File: config.mk
export PLATFORM = ihp-sg13g2
export DESIGN_NAME = direction_scheduler
export DESIGN_NICKNAME = d
export VERILOG_FILES = /design/src/rtl/snake_pkg.sv /design/src/rtl/dir_fifo.sv /design/src/rtl/direction_scheduler.sv
export SDC_FILE = /design/constraint.sdc
export NUM_CORES = 1
export LEC_CHECK = 0
export BUFFER_PORTS_ARGS = -buffer_cell sg13g2_buf_2
export CAP_MARGIN = 5
export CORE_AREA = 20 20 83 86
export DETAILED_ROUTE_END_ITERATION = 16
export DIE_AREA = 0 0 103 106
export PLACE_DENSITY = 0.44
export RECOVER_POWER = 100
export SETUP_SLACK_MARGIN = 0.15
export SYNTH_ARGS = -nofsm -noshare
export SYNTH_HDL_FRONTEND = slang
export SYNTH_SLANG_ARGS = --single-unit
export TNS_END_PERCENT = 50
File: constraint.sdc
create_clock -name VGA_CLK -period 1.4 [get_ports VGA_CLK]
set_input_delay 0.07 -clock VGA_CLK [delete_from_list [all_inputs] [get_ports VGA_CLK]]
set_output_delay 0.07 -clock VGA_CLK [all_outputs]
set_load 0.05 [all_outputs]
File: src/rtl/snake_pkg.sv
// Shared definitions for the snake direction scheduler.
//   dir_e   : direction encoding (00 up, 01 down, 10 left, 11 right)
//   state_e : scheduler state encoding (STOPPED / RUNNING)
//   opposite(): returns the reverse of a direction (same axis bit, flipped sense bit)
package snake_pkg;

  localparam int unsigned DIR_W   = 2;
  localparam int unsigned COUNT_W = 3;

  typedef enum logic [1:0] {
    DIR_UP    = 2'b00,
    DIR_DOWN  = 2'b01,
    DIR_LEFT  = 2'b10,
    DIR_RIGHT = 2'b11
  } dir_e;

  typedef enum logic {
    STOPPED = 1'b0,
    RUNNING = 1'b1
  } state_e;

  function automatic logic [1:0] opposite(input logic [1:0] d);
    return {d[1], ~d[0]};
  endfunction

endpackage

File: src/rtl/dir_fifo.sv
// Circular queue of pending direction commands.
// Ports: clk, reset (sync, active-high), flush (drop all entries),
//        push/din (enqueue), pop (dequeue), head (oldest entry),
//        tail (newest entry), count (occupancy, 0..DEPTH).
// A push on a full queue is accepted only when a pop happens in the same cycle.
module dir_fifo #(
  parameter int unsigned DEPTH = 2
) (
  input  logic       clk,
  input  logic       reset,
  input  logic       flush,
  input  logic       push,
  input  logic       pop,
  input  logic [1:0] din,
  output logic [1:0] head,
  output logic [1:0] tail,
  output logic [2:0] count
);

  localparam int unsigned PTR_W = (DEPTH > 1) ? $clog2(DEPTH) : 1;
  localparam logic [PTR_W-1:0] LAST = PTR_W'(DEPTH - 1);

  logic [1:0]       mem [DEPTH];
  logic [PTR_W-1:0] rd_ptr;
  logic [PTR_W-1:0] wr_ptr;
  logic [PTR_W-1:0] tail_idx;
  logic             do_pop;
  logic             do_push;

  assign do_pop   = pop && (count != 3'd0);
  assign do_push  = push && ((count < 3'(DEPTH)) || do_pop);
  assign tail_idx = (wr_ptr == '0) ? LAST : wr_ptr - 1'b1;
  assign head     = mem[rd_ptr];
  assign tail     = mem[tail_idx];

  // Entry storage needs no reset; occupancy is tracked by count
  always_ff @(posedge clk) begin
    if (do_push && !flush) begin
      mem[wr_ptr] <= din;
    end
  end

  // Pointers wrap at DEPTH, which need not be a power of two
  always_ff @(posedge clk) begin
    if (reset || flush) begin
      rd_ptr <= '0;
      wr_ptr <= '0;
      count  <= 3'd0;
    end else begin
      if (do_push) wr_ptr <= (wr_ptr == LAST) ? '0 : wr_ptr + 1'b1;
      if (do_pop)  rd_ptr <= (rd_ptr == LAST) ? '0 : rd_ptr + 1'b1;
      count <= count + 3'(do_push) - 3'(do_pop);
    end
  end

endmodule

File: src/rtl/direction_scheduler.sv
// Direction scheduler for a snake game: filters debounced key pulses,
// queues accepted turns and commits one per game tick.
// Ports: VGA_CLK (clock), reset (sync, active-high), X0..X3_deb (up/down/left/right
//        key pulses), tick (game step), halt (game over), dir (committed direction),
//        step (move pulse), running, pending (queued count), drop (queue overflow).
// Macro DIR_QUEUE_EN: defined -> QUEUE_DEPTH-entry dir_fifo; undefined -> one-entry
//        latest-wins register, drop tied low.
module direction_scheduler
  import snake_pkg::*;
#(
  parameter int unsigned QUEUE_DEPTH = 2,
  parameter logic [1:0]  INIT_DIR    = 2'b11
) (
  input  logic       VGA_CLK,
  input  logic       reset,
  input  logic       X0_deb,
  input  logic       X1_deb,
  input  logic       X2_deb,
  input  logic       X3_deb,
  input  logic       tick,
  input  logic       halt,
  output logic [1:0] dir,
  output logic       step,
  output logic       running,
  output logic [2:0] pending,
  output logic       drop
);

  if (QUEUE_DEPTH < 1 || QUEUE_DEPTH > 4) begin : g_depth_check
    $error("direction_scheduler: QUEUE_DEPTH must be in 1..4");
  end

  state_e     state_q;
  state_e     state_d;
  logic       key_valid_c;
  logic [1:0] cand_c;
  logic [1:0] ref_c;
  logic [1:0] head_c;
  logic [1:0] tail_c;
  logic [2:0] count_c;
  logic       full_c;
  logic       pass_c;
  logic       push_c;
  logic       pop_c;
  logic       flush_c;
  logic       step_d;
  logic       drop_d;
  logic [1:0] dir_d;

  // Fixed key priority: up > down > left > right
  always_comb begin
    key_valid_c = 1'b1;
    cand_c      = DIR_UP;
    if (X0_deb)      cand_c = DIR_UP;
    else if (X1_deb) cand_c = DIR_DOWN;
    else if (X2_deb) cand_c = DIR_LEFT;
    else if (X3_deb) cand_c = DIR_RIGHT;
    else             key_valid_c = 1'b0;
  end

`ifdef DIR_QUEUE_EN
  dir_fifo #(
    .DEPTH (QUEUE_DEPTH)
  ) u_fifo (
    .clk   (VGA_CLK),
    .reset (reset),
    .flush (flush_c),
    .push  (push_c),
    .pop   (pop_c),
    .din   (cand_c),
    .head  (head_c),
    .tail  (tail_c),
    .count (count_c)
  );

  assign full_c = (count_c >= 3'(QUEUE_DEPTH));
`else
  logic [1:0] slot_q;
  logic       slot_valid_q;

  // Single slot: a newer accepted key simply replaces the older one
  always_ff @(posedge VGA_CLK) begin
    if (reset || flush_c) begin
      slot_q       <= 2'b00;
      slot_valid_q <= 1'b0;
    end else if (push_c) begin
      slot_q       <= cand_c;
      slot_valid_q <= 1'b1;
    end else if (pop_c) begin
      slot_valid_q <= 1'b0;
    end
  end

  assign head_c  = slot_q;
  assign tail_c  = slot_q;
  assign count_c = {2'b00, slot_valid_q};
  assign full_c  = 1'b0;
`endif

  assign pending = count_c;

  // State register
  always_ff @(posedge VGA_CLK) begin
    if (reset) state_q <= STOPPED;
    else       state_q <= state_d;
  end

  // Next-state logic
  always_comb begin
    state_d = state_q;
    case (state_q)
      STOPPED: if (push_c) state_d = RUNNING;
      RUNNING: if (halt)   state_d = STOPPED;
      default: state_d = STOPPED;
    endcase
  end

  // Queue control and next output values.
  // The tail survives a same-cycle pop unless the queue empties, and then the
  // popped head (== tail) is what gets committed, so tail is the reference either way.
  always_comb begin
    push_c  = 1'b0;
    pop_c   = 1'b0;
    flush_c = 1'b0;
    pass_c  = 1'b0;
    step_d  = 1'b0;
    drop_d  = 1'b0;
    dir_d   = dir;
    ref_c   = (count_c != 3'd0) ? tail_c : dir;
    case (state_q)
      STOPPED: begin
        // Restarting in the current direction is allowed; only a reversal is refused
        pass_c = key_valid_c && (cand_c != opposite(dir));
        push_c = pass_c;
      end
      RUNNING: begin
        if (halt) begin
          flush_c = 1'b1;
        end else begin
          step_d = tick;
          pop_c  = tick && (count_c != 3'd0);
          if (pop_c) dir_d = head_c;
          pass_c = key_valid_c && (cand_c != ref_c) && (cand_c != opposite(ref_c));
          push_c = pass_c && (!full_c || pop_c);
          drop_d = pass_c && full_c && !pop_c;
        end
      end
      default: ;
    endcase
  end

  // Registered outputs
  always_ff @(posedge VGA_CLK) begin
    if (reset) begin
      dir     <= INIT_DIR;
      step    <= 1'b0;
      running <= 1'b0;
      drop    <= 1'b0;
    end else begin
      dir     <= dir_d;
      step    <= step_d;
      running <= (state_d == RUNNING);
      drop    <= drop_d;
    end
  end

endmodule

File: ihp-sg13g2_excerpts/config.mk
# Excerpt of ihp-sg13g2/config.mk
# The design's config.mk overrides what is set with ?=.
export DONT_USE_CELLS += \
sg13g2_lgcp_1 \
sg13g2_sighold \
sg13g2_slgcp_1 \
sg13g2_dfrbp_2
export IO_PLACER_V ?= Metal2
export IO_PLACER_H ?= Metal3
export MIN_ROUTING_LAYER    ?= Metal2
export MAX_ROUTING_LAYER    ?= Metal5
File: ihp-sg13g2_excerpts/tech.lef
# Excerpt of ihp-sg13g2/lef/sg13g2_tech.lef
LAYER Metal1
  TYPE ROUTING ;
  DIRECTION HORIZONTAL ;
  PITCH 0.42 ;
  WIDTH 0.16 ;
END Metal1
LAYER Metal2
  TYPE ROUTING ;
  DIRECTION VERTICAL ;
  PITCH 0.48 ;
  WIDTH 0.20 ;
END Metal2
LAYER Metal3
  TYPE ROUTING ;
  DIRECTION HORIZONTAL ;
  PITCH 0.42 ;
  WIDTH 0.20 ;
END Metal3
LAYER Metal4
  TYPE ROUTING ;
  DIRECTION VERTICAL ;
  PITCH 0.48 ;
  WIDTH 0.20 ;
END Metal4
LAYER Metal5
  TYPE ROUTING ;
  DIRECTION HORIZONTAL ;
  PITCH 0.42 ;
  WIDTH 0.20 ;
END Metal5
# Excerpt of ihp-sg13g2/lef/sg13g2_stdcell.lef
SITE CoreSite
  CLASS CORE ;
  SIZE 0.48 BY 3.78 ;
END CoreSite
File: ihp-sg13g2_excerpts/setRC.tcl
# Excerpt of ihp-sg13g2/setRC.tcl
# Resistance in kohm and capacitance in pF, per um of wire. Final timing uses extracted values instead.
set_layer_rc -layer Metal2 -resistance 2.53519E-03 -capacitance 1.69121E-04
set_layer_rc -layer Metal3 -resistance 1.54329E-03 -capacitance 1.82832E-04
set_layer_rc -layer Metal4 -resistance 6.31424E-04 -capacitance 1.66454E-04
set_layer_rc -layer Metal5 -resistance 6.84051E-04 -capacitance 8.57431E-05
set_wire_rc -signal -resistance 2.07259E-03 -capacitance 1.73072E-04
set_wire_rc -clock -resistance 2.48603E-03 -capacitance 1.44812E-04
File: ihp-sg13g2_excerpts/cells.lib
/* An excerpt, not the whole library; the values are those that the flow read. It holds, for a
   selection of cell families, the type with the most instances after synthesis of run 1. Some cells
   of the worst setup path after synthesis of run 1 are included. Some of that path's arcs have
   their delay table, with only the index points near the path's slews and loads. Where several
   tables fit an arc's edges, the slowest sets its delay; tables that set no delay on this path are
   left out. Further tables are examples, with their first few index points only. Other cells,
   attributes and tables are omitted. */
/* ihp-sg13g2/lib/sg13g2_stdcell_typ_1p20V_25C.lib */
library (sg13g2_stdcell_typ_1p20V_25C) {
  delay_model : table_lookup;
  capacitive_load_unit (1,pf);
  leakage_power_unit : "1pW";
  time_unit : "1ns";
  voltage_unit : "1V";
  nom_temperature : 25;
  nom_voltage : 1.2;
  operating_conditions (sg13g2_stdcell_typ_1p20V_25C) {
    process : 1;
    temperature : 25;
    voltage : 1.2;
  }
  lu_table_template (TIMING_DELAY_7x7ds1) {
    variable_1 : input_net_transition;
    variable_2 : total_output_net_capacitance;
  }
  power_lut_template (passive_POWER_7x1ds1) {
    variable_1 : input_transition_time;
  }
  cell (sg13g2_a21o_1) {
    area : 12.7008;
    pin (X) {
      direction : "output";
      function : "((A1*A2)+B1)";
      timing () {
        related_pin : "B1";
        timing_sense : positive_unate;
        timing_type : combinational;
        when : "(A1 * !A2)";
        cell_fall (TIMING_DELAY_7x7ds1) {
          index_1 ("0.0186, 0.0966, 0.174");
          index_2 ("0.001, 0.0234, 0.039");
          values ( \
            "0.0901402, 0.154753, 0.190701", \
            "0.12255, 0.187535, 0.223801", \
            "0.146158, 0.212662, 0.249121" \
          );
        }
      }
    }
    pin (A1) {
      direction : "input";
      capacitance : 0.00271758;
    }
    pin (A2) {
      direction : "input";
      capacitance : 0.00280734;
    }
    pin (B1) {
      direction : "input";
      capacitance : 0.00263163;
    }
  }
  cell (sg13g2_a21oi_1) {
    area : 9.072;
    cell_leakage_power : 114.477;
    pin (Y) {
      direction : "output";
      function : "!((A1*A2)+B1)";
    }
    pin (A1) {
      direction : "input";
      capacitance : 0.00301392;
    }
    pin (A2) {
      direction : "input";
      capacitance : 0.00304949;
    }
    pin (B1) {
      direction : "input";
      capacitance : 0.00287829;
    }
  }
  cell (sg13g2_buf_1) {
    area : 7.2576;
    cell_leakage_power : 110.317;
    pin (X) {
      direction : "output";
      function : "A";
    }
    pin (A) {
      direction : "input";
      capacitance : 0.00226339;
    }
  }
  cell (sg13g2_dfrbpq_1) {
    area : 48.9888;
    cell_leakage_power : 510.516;
    pin (Q) {
      direction : "output";
      function : "IQ";
      timing () {
        related_pin : "CLK";
        timing_sense : non_unate;
        timing_type : rising_edge;
        cell_rise (TIMING_DELAY_7x7ds1) {
          index_1 ("0.0186, 0.0966, 0.174");
          index_2 ("0.039, 0.0648");
          values ( \
            "0.264872, 0.336742", \
            "0.303134, 0.374646", \
            "0.328671, 0.400172" \
          );
        }
      }
    }
    pin (CLK) {
      direction : "input";
      capacitance : 0.00276968;
      internal_power () {
        rise_power (passive_POWER_7x1ds1) {
          index_1 ("0.0186, 0.0966");
          values ( \
            "0.0110468, 0.0106605" \
          );
        }
      }
    }
    pin (D) {
      direction : "input";
      capacitance : 0.00141962;
    }
    pin (RESET_B) {
      direction : "input";
      capacitance : 0.00508666;
    }
    ff (IQ,IQN) {
      clear : "RESET_B'";
      clocked_on : "CLK";
      next_state : "D";
    }
  }
  cell (sg13g2_nand2b_1) {
    area : 9.072;
    cell_leakage_power : 128.618;
    pin (Y) {
      direction : "output";
      function : "!(!A_N*B)";
    }
    pin (A_N) {
      direction : "input";
      capacitance : 0.00224218;
    }
    pin (B) {
      direction : "input";
      capacitance : 0.00302537;
    }
  }
  cell (sg13g2_nand3_1) {
    area : 9.072;
    pin (Y) {
      direction : "output";
      function : "!(A*B*C)";
      timing () {
        related_pin : "B";
        timing_sense : negative_unate;
        timing_type : combinational;
        cell_fall (TIMING_DELAY_7x7ds1) {
          index_1 ("0.0186, 0.0966");
          index_2 ("0.001, 0.0234, 0.039");
          values ( \
            "0.0533148, 0.188643, 0.281644", \
            "0.0793009, 0.223065, 0.316535" \
          );
        }
      }
    }
    pin (A) {
      direction : "input";
      capacitance : 0.00287977;
    }
    pin (B) {
      direction : "input";
      capacitance : 0.00300949;
    }
    pin (C) {
      direction : "input";
      capacitance : 0.00297917;
    }
  }
  cell (sg13g2_nor2_1) {
    area : 7.2576;
    cell_leakage_power : 82.9235;
    pin (Y) {
      direction : "output";
      function : "!(A+B)";
    }
    pin (A) {
      direction : "input";
      capacitance : 0.00304068;
    }
    pin (B) {
      direction : "input";
      capacitance : 0.00291906;
    }
  }
  cell (sg13g2_nor2b_1) {
    area : 9.072;
    pin (Y) {
      direction : "output";
      function : "!(A+!B_N)";
      timing () {
        related_pin : "B_N";
        timing_sense : positive_unate;
        timing_type : combinational;
        cell_rise (TIMING_DELAY_7x7ds1) {
          index_1 ("0.174, 0.3294, 0.6408");
          index_2 ("0.001, 0.0234");
          values ( \
            "0.126989, 0.258726", \
            "0.15766, 0.290193", \
            "0.199678, 0.335331" \
          );
        }
      }
    }
    pin (A) {
      direction : "input";
      capacitance : 0.00292348;
    }
    pin (B_N) {
      direction : "input";
      capacitance : 0.00226593;
    }
  }
}
# After elaboration in Yosys (flattened, before gate mapping)

Index checks and enable logic that the tools add are counted.

Word-level logic and storage cells: 40
Register bits: 7
Output and inout port bits: 8
Bits of input ports: 8

Bitwise gates (word level): 4
Equality and inequality tests: 3
Reductions and logical operators: 8
Muxes and demuxes: 20

Operators by type and width:

| kind                               | number |
|---|---|
| 2-to-1 mux 1 bit                   | 13 |
| 2-to-1 mux 2 bit                   | 5 |
| inequality test 2 bit              | 3 |
| logical AND 1 bit                  | 4 |
| NOT 1 bit                          | 4 |
| one-hot mux 1 bit (2 select lines) | 2 |
| AND reduction 3 bit                | 1 |
| OR reduction 3 bit                 | 1 |
| nonzero test 2 bit                 | 1 |
| logical OR 1 bit                   | 1 |

# Depth between registers and ports, before layout

Gate-level depths: netlist of run 1.

Word-level depth: 11
Gate-level depth with buffers: 6
Mapped depth without buffers: 6

# Least setup slack after synthesis of run 1

Ideal clock, no wire load.

Path kind: reg-to-reg
From: reg dir[1]
To: reg slot_q[0], in the netlist head_c[0]
Arrival time: 0.991 ns
Data required time: 1.281 ns
Buffers on the path: 0
Path slack: 0.290 ns
Cell stages (with the launch flop): 7
Cell sequence: dfrbpq_1 nor2b_1 nand3_1 a21oi_1 o21ai_1 and2_1 a21o_1

Word-level cells in the longest chain between the ends: 6
Elaborated cells between the ends (all ways): 9
Those cells by class: eq/ne (3); mux (3); reduce/logical (3)

RTL lines:

| what                                 | RTL line                   | RTL |
|---|---|---|
| start: declaration                   | direction_scheduler.sv:22  | `output logic [1:0] dir,` |
| start signal: assignment             | direction_scheduler.sv:160 | `dir <= dir_d;` |
| 2-to-1 mux 2 bit                     | direction_scheduler.sv:129 | `ref_c = (count_c != 3'd0) ? tail_c : dir;` |
| inequality test 2 bit                | direction_scheduler.sv:143 | `pass_c = key_valid_c && (cand_c != ref_c) && (cand_c != opposite(ref_c));` |
| logical AND 1 bit (2 in series)      | direction_scheduler.sv:143 |  |
| 2-to-1 mux 1 bit                     | direction_scheduler.sv:137 | `if (halt) begin` |
| one-hot mux 1 bit (2 select lines) * | direction_scheduler.sv:130 | `case (state_q)` |
| end signal: assignment               | direction_scheduler.sv:87  | `slot_q <= cand_c;` |
| end: declaration                     | direction_scheduler.sv:78  | `logic [1:0] slot_q;` |

Mark *: on every way between the ends. The rest lies on a longest branch, timed or not.
A chain may end at the register's enable or synchronous reset.

# Final worst setup path of run 1

Same ends and word-level chain as after synthesis.

# Cells and area after synthesis of run 1, for the excerpt's cell types

Cells by type:

| cell type        | number | area (sq um) |
|---|---|---|
| dfrbpq_1         | 7      | 342.9 |
| nor2_1           | 6      | 43.5 |
| a21oi_1          | 5      | 45.4 |
| nor2b_1          | 5      | 45.4 |
| buf_1            | 4      | 29.0 |
| a21o_1           | 3      | 38.1 |
| nand2b_1         | 3      | 27.2 |
| nand3_1          | 3      | 27.2 |
| other types (14) | 21     | 210.4 |
| total            | 57     | 809.1 |

# Slew, load and delay along the worst setup path after synthesis of run 1

Ideal clock, no wire load.

Path kind: reg-to-reg
Clock arrival at the launching flip-flop: 0.0000 ns

Arc by arc:

| cell type | timing arc | edge in and out | slew at the input (ns) | load capacitance (pF) | cell delay (ns) |
|---|---|---|---|---|---|
| dfrbpq_1  | CLK->Q     | rise->rise      | 0.0000                 | 0.0632                | 0.3232 |
| nor2b_1   | B_N->Y     | rise->rise      | 0.2625                 | 0.0062                | 0.1751 |
| nand3_1   | B->Y       | rise->fall      | 0.0725                 | 0.0030                | 0.0841 |
| a21oi_1   | A1->Y      | fall->rise      | 0.0594                 | 0.0064                | 0.0932 |
| o21ai_1   | A1->Y      | rise->fall      | 0.0823                 | 0.0140                | 0.1272 |
| and2_1    | A->X       | fall->fall      | 0.1034                 | 0.0026                | 0.0958 |
| a21o_1    | B1->X      | fall->fall      | 0.0221                 | 0.0014                | 0.0928 |

Arrival time: 0.9914 ns
Data required time: 1.2810 ns
Path slack: 0.2896 ns

==> flow_summary.yaml, run 1 <==
timing:
  drv_fanout: 0
  finalSetupViolations: 0
  fin_skew_ps: 1.954
  fmax_mhz: 912.8
  fin_ws_ps: 304.4
  hold_ws_ps: 82.71
  max_slew.worst_pin.slew_ps: 231.5
  final.setup.tns_ps: 0
  hold_viol_final: 0
  period_minus_slack_ps: 1096
  fin_crit_sh_pct: 78.26
  maxSlewViolCount: 0
  grt_setup_unrepaired: "false"
  max-slew-margin-rel_pct: 90.77
floorplan:
  die_x_microns: 103
  initial_core_util_pct: 21.44
  die_h_microns: 106
  rows: 16
  dieArea_sq_um: 10920
  io_pins: 16
  taps: 0
  core_sq_um: 3774
cells_and_area:
  drive_gt1_share_pct: 16.88
  area_growth_pct: 19.96
  nFillCells: 283
  final_nets: 86
  diodes: 0
routing:
  drt_iter0_markers: 16
  via_per_inst: 5.286
  vias: 407
  antenna_left: 0
  wl_metal2_microns: 679
  metal4_length_microns: 0
  drt_pass1_iterations: 2
  drc_errors: 0
  finalWirelength_microns: 1598
  dr_wl_metal3_microns: 919
  avgRoutedWirePerCell_microns: 20.75
logic_synthesis:
  synth_comb_area_leader: "simple AND/OR/NAND/NOR gates"
  synth_area_sq_um: 809.2
  syn_inst: 57
  synth_seq_cells: 7
  synth_compound_area_share_pct: 14.12
  yosys.area_share.simple_pct: 31.17
  synth_warnings: 1
  synth_top_area_share_pct: 42.38
  yosys.area_share.xor_xnor_pct: 0
  muxShareOfSynthArea_pct: 4.933
  ys_types: 22
  ys_top_cells_by_area: "dfrbpq_1 (42%), a21oi_1 (5.6%), nor2b_1 (5.6%)"
  syn_avg_cell_area_sq_um: 14.20
  yosys.area.top_type: "dfrbpq_1"
  seq_area_frac_synth_pct: 42.38
status:
  status: "complete, no violations"
setup_path:
  crit_fanout: 6
  critPathMaxStageDelay_ps: 230
  end_kind: "flop"
  crit_slowest_cell: "dfrbpq_1"
  crit_top_cell: "a21oi_1"
  worstPathRequired_ps: 1440
  crit_type: "reg2reg"
  critPathBufInv: 0
  worstPathCellList: "nor2b_1, a22oi_1, a21oi_1, o21ai_1, a21oi_1, a21o_1"
  cp-start-kind: "flop"
  crit_family: "compound AO/OA/AOI/OAI gates"
  cp.arrival_ps: 1130
flow_run:
  maxCapViolCount: 0
clock_tree:
  cts-resized-gates: 0
  clockRootBuffer: "buf_2"
  insertion_delay_ps: 150
  cts_setup_buffers: 0
  cts_sinks: 7
  clockBufferDepth: 2
  clkTransAtPathRegs_ps: 50
  cts_made_buffers: 3
  cts_hold_buf: 0
  tritoncts: "done"
  h-tree-depth: 1
power:
  peakVddDrop_v: 0.001901
  p_leak_nw: 173.6
  p_per_area_nw_per_um2: 474.7
  p_total_w: 0.0004608
hold_path:
  hp-class: "in2reg"
grt:
  grt_pass1_vias: 456
  grt_util_all_layers_pct: 2.196
  grt_overflow: 0
  grt_pass1_wl_microns: 2484
  grt_max_degree: 7
  antenna_found_initial: 0
placed_design:
  dpl.hpwl_microns: 1301
  port_buffers: 12
  post-place-ws_ps: 332.9
  gp_congestion: 0.5077
placed cells by master, fill, tap and decap left out:
cell type / n
a21o_1: 3
a21oi_1: 5
a22oi_1: 2
and2_1: 2
and3_1: 1
buf_1: 5
buf_2: 10
dfrbpq_1: 7
inv_1: 4
mux2_2: 2
nand2_1: 1
nand2b_1: 3
nand3_1: 3
nand3b_1: 1
nor2_1: 6
nor2_2: 1
nor2b_1: 5
nor3_1: 2
nor4_1: 1
o21ai_1: 1
or2_1: 2
tiehi: 7
tielo: 3
Yosys cell counts:
cell type,count
buf_1,4
a21oi_1,5
nor2_1,6
inv_1,3
and2_1,2
a22oi_1,2
nand2b_1,3
nor3_1,2
tiehi,1
o21ai_1,1
nand3b_1,1
a21o_1,3
and3_1,1
tielo,1
nor4_1,1
or2_1,2
nor2b_1,5
mux2_2,2
nor2_2,1
dfrbpq_1,7
nand3_1,3
nand2_1,1
final cells by class:
cell class	instances	area, sq um	share of cell area, %
inverters	3	16.33	1.682
multi-input cells	41	406.4	41.87
flip-flops and latches	7	342.9	35.33
repair buffers	12	99.79	10.28
tie cells	10	72.58	7.477
clock inverters	1	5.443	0.5607
clock buffers	3	27.22	2.804
power breakdown:
part / switching [W] / total, W / internal, W
Combinational: 0.0000518 / 0.0000831 / 0.0000313
Clock: 0.0000478 / 0.0000925 / 0.0000445
Sequential: 0.00000729 / 0.000285 / 0.000278
cell families after synthesis:
family	count (synthesis)
mux	2
other cells	2
flops	7
compound gates	11
simple gates	28
buf+inv	7
state kept, by name, indices dropped and copies added, names as in the netlist:
| signal | count |
|---|---|
| step | 1 |
| slot_valid_q | 1 |
| dir | 2 |
| head_c | 2 |
| running | 1 |
worst paths after layout:
path / cells past startpoint / endpoint / slack [ps] / startpoint
max: 6 / head_c[0] / 300 / dir[1]
min: 2 / running / 80 / reset
max reg2reg: 6 / head_c[0] / 300 / dir[1]
min reg2reg: 2 / head_c[1] / 320 / head_c[1]
layer usage:
metal	vias to the layer above	global-route usage, %	part of all wire [%]
Metal1	223	-	-
Metal2	184	4.092	42
Metal3	0	4.575	58
Metal4	0	0	0
Metal5	-	0	0
worst register-to-register path: cells and delay by family, from the launching register on:
family | cells | stage delay [ps]
AO/OA/AOI/OAI | 5 | 650
flip-flops | 1 | 230
AND/OR/NAND/NOR | 1 | 100
through the flow:
stage,cells,area [sq um],util [%]
floorplan,65,867.3,-
global placement,73,947.1,25.10
detailed placement,73,947.1,25.10
CTS,77,979.8,25.96
global route,77,970.7,25.72
finish,77,970.7,25.72
(Power assumes the default switching activity.)
==> run 2, diff against run 1 <==
clock period = 1.12 ns   (was 1.4 ns; I/O delays follow)
==> run 2 against run 1 <==
Against the previous run:
- combinational power rose by 35%
- hold slack got worse by 27 ps
- total power rose by 27%
- clock power rose by 24%
- clock skew rose by 3.3 ps
- cell area rose by 6.7%
- core utilization rose by 1.7 points
- die area did not move
- via count rose by 5.4%
- global-route usage rose by 0.23 points
- largest power group unchanged
==> flow_summary.yaml, run 2 (synthesis results as in run 1) <==
floorplan:
  dieArea_sq_um: 10920
  initial_core_util_pct: 21.44
  die_x_microns: 103
  die_h_microns: 106
  core_sq_um: 3774
  taps: 0
  rows: 16
  io_pins: 16
placed_design:
  port_buffers: 12
  dpl.hpwl_microns: 1326
  post-place-ws_ps: 64.62
  dpl-instance-area_sq_um: 952.6
  gp_congestion: 0.4818
timing:
  hold_viol_final: 0
  grt_setup_unrepaired: "true"
  final.setup.tns_ps: 0
  fin_skew_ps: 5.244
  fin_crit_sh_pct: 92.70
  period_minus_slack_ps: 1038
  hold_ws_ps: 56.08
  fmax_mhz: 963.1
  drv_fanout: 0
  finalSetupViolations: 0
  maxSlewViolCount: 0
  max_slew.worst_pin.slew_ps: 245.6
  max-slew-margin-rel_pct: 90.20
  fin_ws_ps: 81.73
setup_path:
  crit_type: "reg2reg"
  cp-start-kind: "flop"
  end_kind: "flop"
  crit_fanout: 5
  cp.arrival_ps: 1080
  worstPathRequired_ps: 1170
cells_and_area:
  design_area_sq_um: 1036
  final_cell_mix: "buf_2 (13), buf_1 (8), tiehi (7), nor2_1 (6)"
  final_common_cell: "buf_2"
  diodes: 0
  area_growth_pct: 28.03
  drive_gt1_share_pct: 27.71
  final_core_util_pct: 27.45
  final_nets: 92
clock_tree:
  insertion_delay_ps: 150
  h-tree-depth: 1
  clockBufferDepth: 2
  clockRootBuffer: "buf_2"
  tritoncts: "done"
  clkTransAtPathRegs_ps: 50
  cts_sinks: 7
  cts_made_buffers: 3
routing:
  drt_pass1_iterations: 2
  drt_iter0_markers: 21
  vias: 429
  avgRoutedWirePerCell_microns: 19.93
  drc_errors: 0
  antenna_left: 0
  via_per_inst: 5.169
  finalWirelength_microns: 1654
grt:
  grt_use_metal4_pct: 0
  grt_pass1_vias: 481
  grt_pass1_wl_microns: 2800
  grt_util_all_layers_pct: 2.428
  grt_util_metal3_pct: 3.917
  busiest_layer: "Metal2"
  grt_overflow: 0
  globalRoutemetal2Util_pct: 6.115
  grt_max_degree: 7
  antenna_found_initial: 0
status:
  status: "complete, no violations"
hold_path:
  hp-class: "in2reg"
power:
  p_leak_nw: 171.5
  peakVddDrop_v: 0.002693
  p_per_area_nw_per_um2: 566.9
flow_run:
  maxCapViolCount: 0
[run 2: changes by cell type in the layout (fill, tap and decap cells not counted), sizes merged]
cell / previous run / this run
buf: 15 / 21
[run 2: final cells by class]
class                   instances  area [sq um]
repair buffers                 18         148.8
flip-flops and latches          7         350.2
clock inverters                 1         5.443
multi-input cells              41         415.5
fillers                       279          2738
tie cells                      10         72.58
clock buffers                   3         27.22
inverters                       3         16.33
[run 2: report_power, final]
group	switching (W)	total, W	internal [W]
combinational	0.0000673	0.000112	0.0000451
clock	0.0000595	0.000115	0.0000556
sequential	0.00000905	0.000360	0.000351
total	0.000136	0.000587	0.000451
[run 2: layer usage]
layer   wire [microns]  part of all wire, %
Metal3             794                   48
Metal2             856                   52
Metal4               3                 0.18
Metal5               0                    0
[run 2: repair_timing]
item                                    in CTS  in global routing
endpoints found under the setup margin       4                  5
setup buffers                                6                  0
pin swaps                                    6                  8
hold buffers                                 0                  0
resized for setup                            2                  2
[run 2: through the flow]
stage	instances	total power [W]
after global placement	73	0.0004698
after detailed placement	73	0.0004697
after CTS	83	0.0005892
after global routing	83	0.0006143
final	83	0.0005873
after floorplan	65	0.0004415
[run 2: worst max-delay path, cell delays in order (launching register included)]
cell and delay, ps:
dfrbpq_2 200, nor2b_1 80, a22oi_1 100, a21oi_2 90, o21ai_1 220, a21oi_1 120
a21o_1 120
[run 2: final timing paths]
check / startpoint / end / slack [ps] / depth (start not counted)
max: dir[1] / head_c[0] / 80 / 6
min: reset / running / 60 / 2
max reg2reg: dir[1] / head_c[0] / 80 / 6
min reg2reg: head_c[1] / head_c[1] / 320 / 2
